`config.mk`:
```
export PLATFORM = ihp-sg13g2
export DESIGN_NAME = uart_block_ctrl
export DESIGN_NICKNAME = d
export VERILOG_FILES = /design/src/rtl/uart_block_ctrl_pkg.sv /design/src/rtl/uart_block_ctrl_sync_edge.sv /design/src/rtl/uart_block_ctrl.sv
export SDC_FILE = /design/constraint.sdc
export NUM_CORES = 2
export LEC_CHECK = 0
export ABC_AREA = 1
export BUFFER_PORTS_ARGS = -buffer_cell sg13g2_buf_2
export CELL_PAD_IN_SITES_DETAIL_PLACEMENT = 1
export CELL_PAD_IN_SITES_GLOBAL_PLACEMENT = 2
export CORE_MARGIN = 22
export CORE_UTILIZATION = 41
export CTS_CLUSTER_SIZE = 4
export DETAILED_ROUTE_END_ITERATION = 7
export HOLD_SLACK_MARGIN = 0.08
export MAX_ROUTING_LAYER = Metal4
export PLACE_DENSITY_LB_ADDON = 0.1
export RECOVER_POWER = 50
export REMOVE_ABC_BUFFERS = 1
export SYNTH_ARGS = -nofsm -noshare
export SYNTH_HDL_FRONTEND = slang
export SYNTH_HIERARCHICAL = 1
export SYNTH_SLANG_ARGS = --single-unit
```
`constraint.sdc`:
```
create_clock -name clk -period 4.1 [get_ports clk]
set_input_delay 0.615 -clock clk [delete_from_list [all_inputs] [get_ports clk]]
set_output_delay 0.615 -clock clk [all_outputs]
set_load 0.01 [all_outputs]
```
`src/rtl/uart_block_ctrl_pkg.sv`:
```
// Shared definitions for the UART block sequencer around the ChaCha20 core.
// State encoding and default block geometry.
package uart_block_ctrl_pkg;

    localparam int BYTE_W      = 8;
    localparam int NBYTES_DEF  = 64;
    localparam int TIMEOUT_DEF = 2000000;

    typedef enum logic [2:0] {
        S_RX     = 3'd0,
        S_START  = 3'd1,
        S_WAIT   = 3'd2,
        S_TXLOAD = 3'd3,
        S_TXCMD  = 3'd4,
        S_TXWAIT = 3'd5
    } state_e;

endpackage

```
`src/rtl/uart_block_ctrl_sync_edge.sv`:
```
// Two-flop synchroniser for a slow-domain level, with rise/fall pulses
// derived from the synchronised level (one clk wide each).
module sync_edge (
    input  logic clk,
    input  logic rst_n,
    input  logic d_i,
    output logic rise_o,
    output logic fall_o
);

    // [0],[1] are the synchroniser; [2] holds the previous synced level
    logic [2:0] sh_q;

    always_ff @(posedge clk or negedge rst_n) begin
        if (!rst_n) begin
            sh_q <= 3'b000;
        end else begin
            sh_q <= {sh_q[1:0], d_i};
        end
    end

    assign rise_o = sh_q[1] & ~sh_q[2];
    assign fall_o = ~sh_q[1] & sh_q[2];

endmodule

```
`src/rtl/uart_block_ctrl.sv`:
```
// Collects NBYTES rx bytes into a core block, runs the cipher core once,
// then streams the result block back out through the UART transmitter.
module uart_block_ctrl
    import uart_block_ctrl_pkg::*;
#(
    parameter int NBYTES  = NBYTES_DEF,
    parameter int TIMEOUT = TIMEOUT_DEF
) (
    input  logic                     clk,
    input  logic                     rst_n,
    input  logic                     rx_done,
    input  logic [7:0]               rx_data,
    input  logic                     tx_ready,
    output logic                     tx_cmd,
    output logic [7:0]               tx_data,
    output logic                     core_start,
    input  logic                     core_done,
    output logic [NBYTES*BYTE_W-1:0] core_din,
    input  logic [NBYTES*BYTE_W-1:0] core_dout,
    output logic                     busy,
    output logic                     frame_err,
    output logic [15:0]              frame_cnt
);

    localparam int IDX_W = $clog2(NBYTES);
    localparam int CNT_W = $clog2(TIMEOUT + 1);
    localparam int BLK_W = NBYTES * BYTE_W;

    localparam logic [IDX_W-1:0] IDX_LAST = IDX_W'(NBYTES - 1);
    localparam logic [CNT_W-1:0] TMO_LAST = CNT_W'(TIMEOUT - 1);

    state_e             state_q;
    logic [IDX_W-1:0]   idx_q;
    logic [CNT_W-1:0]   cnt_q;
    logic [BLK_W-1:0]   din_q;
    logic [BLK_W-1:0]   obuf_q;
    logic               tx_cmd_q;
    logic [7:0]         tx_data_q;
    logic               start_q;
    logic               ferr_q;
    logic [15:0]        fcnt_q;

    logic rx_ev;
    logic rx_fall_unused;
    logic txr_rise;
    logic txr_fall;
    logic tmo_hit;
    logic rx_drop;

    sync_edge u_rx_sync (
        .clk    (clk),
        .rst_n  (rst_n),
        .d_i    (rx_done),
        .rise_o (rx_ev),
        .fall_o (rx_fall_unused)
    );

    sync_edge u_txr_sync (
        .clk    (clk),
        .rst_n  (rst_n),
        .d_i    (tx_ready),
        .rise_o (txr_rise),
        .fall_o (txr_fall)
    );

    // A byte arriving in the same clk as expiry keeps the frame alive
    assign tmo_hit = (state_q == S_RX) && !rx_ev
                   && (idx_q != '0) && (cnt_q == TMO_LAST);
    assign rx_drop = rx_ev && (state_q != S_RX);

    always_ff @(posedge clk or negedge rst_n) begin
        if (!rst_n) begin
            state_q   <= S_RX;
            idx_q     <= '0;
            cnt_q     <= '0;
            din_q     <= '0;
            obuf_q    <= '0;
            tx_cmd_q  <= 1'b0;
            tx_data_q <= 8'h00;
            start_q   <= 1'b0;
            ferr_q    <= 1'b0;
            fcnt_q    <= 16'h0000;
        end else begin
            start_q <= 1'b0;
            ferr_q  <= tmo_hit | rx_drop;

            unique case (state_q)
                S_RX: begin
                    if (rx_ev) begin
                        din_q[BYTE_W*idx_q +: BYTE_W] <= rx_data;
                        cnt_q <= '0;
                        if (idx_q == IDX_LAST) begin
                            idx_q   <= '0;
                            state_q <= S_START;
                        end else begin
                            idx_q <= idx_q + 1'b1;
                        end
                    end else if (idx_q == '0) begin
                        cnt_q <= '0;
                    end else if (tmo_hit) begin
                        idx_q <= '0;
                        cnt_q <= '0;
                    end else begin
                        cnt_q <= cnt_q + 1'b1;
                    end
                end
                S_START: begin
                    start_q <= 1'b1;
                    state_q <= S_WAIT;
                end
                S_WAIT: begin
                    if (core_done) begin
                        obuf_q  <= core_dout;
                        state_q <= S_TXLOAD;
                    end
                end
                S_TXLOAD: begin
                    tx_data_q <= obuf_q[BYTE_W*idx_q +: BYTE_W];
                    tx_cmd_q  <= 1'b1;
                    state_q   <= S_TXCMD;
                end
                S_TXCMD: begin
                    if (txr_fall) begin
                        tx_cmd_q <= 1'b0;
                        state_q  <= S_TXWAIT;
                    end
                end
                S_TXWAIT: begin
                    if (txr_rise) begin
                        if (idx_q == IDX_LAST) begin
                            idx_q   <= '0;
                            fcnt_q  <= fcnt_q + 16'd1;
                            state_q <= S_RX;
                        end else begin
                            idx_q   <= idx_q + 1'b1;
                            state_q <= S_TXLOAD;
                        end
                    end
                end
                default: begin
                    state_q <= S_RX;
                end
            endcase
        end
    end

    assign tx_cmd     = tx_cmd_q;
    assign tx_data    = tx_data_q;
    assign core_start = start_q;
    assign core_din   = din_q;
    assign busy       = (state_q != S_RX) || (idx_q != '0);
    assign frame_err  = ferr_q;
    assign frame_cnt  = fcnt_q;

endmodule

```
; Yosys cells after proc, flatten, opt, wreduce, memory -nomap -nowiden
; Index checks and enable logic that the tools add are counted.
[classes]
n_addsub = 4
mul = 0
div = 0
n_lt_le_gt_ge = 0
eq_ne = 14
shifts = 3
n_mux = 20
bitwise = 7
reduce_logical = 18
[ops]
columns = cell, n
row1 = $bwmux W512, 1
row2 = $shift A8 B34 Y512 const A, 1
row3 = $shiftx A512 B10 Y8, 1
row4 = $shiftx A8 B34 Y512, 1
row5 = $mux W21, 3
row6 = $neg A9 Y34, 1
row7 = $mux W6, 5
row8 = $add A21 B1 Y21 const B, 1
row9 = $eq A21 B21 Y1 const B, 1
row10 = $pmux W3 S6, 1
row11 = $add A16 B1 Y16 const B, 1
row12 = $mux W3, 5
row13 = $pmux W6 S2, 1
row14 = $ne A2 B2 Y1 const B, 4
row15 = $add A6 B1 Y6 const B, 1
row16 = $eq A3 B2 Y1 const B, 2
row17 = $eq A3 B3 Y1 const B, 2
row18 = $eq A6 B6 Y1 const B, 1
row19 = $logic_not A6 Y1, 1
row20 = $ne A3 B3 Y1 const B, 2
row21 = $reduce_and A2 Y1, 3
row22 = $reduce_bool A6 Y1, 1
row23 = $reduce_and A5 Y1, 1
row24 = $logic_and A1 B1 Y1, 4
row25 = other kinds (15), 21
[totals]
register_bits = 1087
latch_bits = 0
mem_bits_rw = 0
mem_bits_ro = 0
in_bits = 525
out_inout_bits = 540
word_cells = 78
memories = 0

; Longest topological paths before layout
[logic_depth]
word_depth = 10
depth_mapped = 16
depth_no_buf = 12

; By module
; Netlist, hierarchy kept.
[modules_own_cells]
columns = mod, n_inst, cells_per_inst, area_each_um2, seq_area_each_um2
row1 = uart_block_ctrl, 1, 4255, 85013.0, 52956.9
row2 = sync_edge, 2, 7, 183.3, 147.0

; Worst setup path after synthesis
; Ideal clock, no wire load.
[synth_timing]
path_type = register to output
startpoint = register idx_q[0]
endpoint = output busy
t_arrival_ns = 0.911
required_ns = 3.485
path_slack_ns = 2.574
stages_incl_launch_ff = 11
path_buffers = 4
path_cell_list = dfrbpq_1 buf_8 nor2_2 buf_2 nand3_1 buf_2 nor2_2 nand2_1 inv_1 buf_8 nand2_1
[synth_via]
elab_chain_len = 2
[synth_lines]
columns = item, line
row1 = from (decl), uart_block_ctrl.sv:33  ; logic [IDX_W-1:0] idx_q;
row2 = from (signal assigned), uart_block_ctrl.sv:96  ; idx_q <= idx_q + 1'b1;
row3 = from (signal assigned), uart_block_ctrl.sv:135  ; idx_q <= idx_q + 1'b1;
row4 = $reduce_bool A6 Y1, uart_block_ctrl.sv:151  ; assign busy = (state_q != S_RX) || (idx_q != '0);
row5 = $logic_or A1 B1 Y1, uart_block_ctrl.sv:151
row6 = to (decl), uart_block_ctrl.sv:20  ; output logic busy,
; No other way between the ends.

; Worst setup path after layout
[layout_timing]
startpoint = register idx_q[4]
endpoint = register din_q[163], in the netlist core_din[163]
[layout_via]
elab_chain_len = 3
word_cells_on_any_way = 4
classes_between = add/sub: 1 / shift: 2 / mux: 1
[layout_lines]
columns = item, line
row1 = $neg A9 Y34 (*), uart_block_ctrl.sv:90  ; din_q[BYTE_W*idx_q +: BYTE_W] <= rx_data;
row2 = $shiftx A8 B34 Y512 / $shift A8 B34 Y512 (equally long branches), uart_block_ctrl.sv:90
row3 = $bwmux W512 (*), uart_block_ctrl.sv:90
row4 = "to (signal, indexed assignment)", uart_block_ctrl.sv:90
row5 = to (decl), uart_block_ctrl.sv:35  ; logic [BLK_W-1:0] din_q;
; Mark *: on every way between the ends. The rest lies on a longest branch, timed or not.
; A chain may end at the register's enable or synchronous reset.

==> impl_metrics.tcl <==
set metrics [dict create \
    register_area_sq_um 53300 \
    required_ps 4400 \
    netlist_instances 4267 \
    status "finished, violations left" \
    timing.fmax_mhz 375 \
    antenna_found_initial 0 \
    rows 120 \
    drtPass1Iterations 4 \
    grt_pass1_wl_mm 380 \
    io-pin-count 1065 \
    grt.total_usage_pct 18.8 \
    r2r-start "idx_q[4]" \
    nets 6451 \
    hold_viol 0 \
    initial_core_util_pct 41.3 \
    dieArea_sq_um 250000 \
    most-common-layout-cells "1,087 x dfrbpq_1, 1,006 x buf_1, 809 x nand2_1" \
    holdWs_ps 195 \
    arrival_ps 2970 \
    hpwl_mm 219 \
    grt_pass1_vias 42300 \
    p_total_mw 44.7 \
    cts_setup_buffers 0 \
    cap_violations 0 \
    remaining_drc_errors 0 \
    leakagePower_nw 6340 \
    critPathLaunchType "flip-flop" \
    cts.repair.resized 0 \
    die_w_microns 500 \
    grt_overflow 0 \
    fin_cells 5973 \
    cts_tree "built" \
    cts_hold_buf 0 \
    numCtsBuffers 353 \
    drtIter0Drc 1852 \
    clkTransAtPathRegs_ps 20 \
    finalCritPeriodShare_pct 65.0 \
    worst_pin_slew_ps 880 \
    drive_gt1_share_pct 18.3 \
    whs_path_depth 0 \
    numClockSinks 1087 \
    fin_crit_ps 2660 \
    fill_cells 12600 \
    violations "fanout limit" \
    insertion_delay_ps 430 \
    r2r_slack_ps 1440 \
    clock-skew-final_ps 14.2 \
    min_path_type "reg2reg" \
    cp-end-kind "flip-flop" \
    final_common_cell "dfrbpq_1" \
    finalSetupTns_ps 0 \
    io_buffers 1064 \
    gp_congestion 0.774 \
    cts-root-buf "buf_16" \
    yosysWarnings 5 \
    netlist_area_sq_um 85400 \
    routed_wl_mm 273 \
    cts_buffer_depth 4 \
    peakVddDrop_mv 9.62 \
    cp_max_fo 8 \
    grt_max_degree 17 \
    drtAntennaViolNets 0 \
    area_growth_pct 32.8 \
    r2r_end "core_din[163]" \
    wl_per_cell_microns 45.7 \
    design_area_sq_um 113000 \
    h-tree-depth 6 \
    pre_cts_ws_ps 1430 \
    die_y_microns 500 \
    tap_cells 0 \
    min_delay_worst_endpoint "u_rx_sync/sh_q[1]" \
    insertedDiodeCount 0 \
    fanout_violations 1 \
    viasPerCell 6.43 \
    dp_cells 5571 \
    slew_headroom_pct 64.9 \
    vias 38400 \
    worst_slack_ps 1440 \
    synth_area_per_cell_sq_um 20.0 \
    multi_input_area_sq_um 27800 \
    slew_viol_final 0 \
    dpl_cell_area_sq_um 96000 \
    fin_util_pct 54.8 \
    grt_setup_unrepaired "false" \
    core_area_sq_um 207000 \
    path_class "reg2reg" \
    r2r_cells 12 \
    setup_viol_count_final 0 \
    power_density_nw_per_um2 395 \
    hold_start "u_rx_sync/sh_q[0]" \
]
==> critical path, stage by stage, from the launching register on <==
cell and delay (ps):
dfrbpq_1 250, buf_1 310, nor2_2 150, xnor2_1 150, nand2_2 130, buf_1 230
buf_1 230, buf_1 260, buf_1 200, buf_1 180, buf_1 190, buf_1 170
o21ai_1 80
==> state kept, by name (all words and copies together) (netlist names) <==
name / flops
cnt_q: 21
core_din: 512
core_start: 1
frame_cnt: 16
frame_err: 1
idx_q: 6
obuf_q: 512
state_q: 3
tx_cmd: 1
tx_data: 8
u_rx_sync/sh_q: 3
u_txr_sync/sh_q: 3
==> routing by layer <==
layer	routed length (microns)	up-vias	GRT usage, %	share of wire (%)
Metal4	4670	0	0.225	1.7
Metal1	-	18800	-	-
Metal2	134000	19000	30.8	49
Metal3	134000	510	24.1	49
Metal5	0	-	-	0
==> where the power goes <==
group | switching [mW] | total [mW] | internal, mW
Combinational | 3.80 | 6.53 | 2.74
Clock | 4.88 | 19.0 | 14.2
Sequential | 1.25 | 19.2 | 17.9
Total | 9.93 | 44.7 | 34.8
==> final cells by class <==
class / count / area share, %
inverter: 180 / 0.925
clock inverter: 1 / 0.00480
multi-input combinational: 2667 / 24.5
sequential: 1087 / 47.0
timing repair buffer: 1637 / 11.5
clock buffer: 401 / 16.0
==> worst max-delay path by stage <==
stage | from | endpoint | slack [ps]
after floorplan | core_done | obuf_q[0] | -8500
after global placement | idx_q[1] | tx_data[5] | 1540
after detailed placement | idx_q[4] | core_din[163] | 1430
after CTS | idx_q[4] | core_din[163] | 1420
after global routing | state_q[1] | core_din[282] | 1210
final | idx_q[4] | core_din[163] | 1440
No activity file was read; power rests on OpenSTA's default activity.
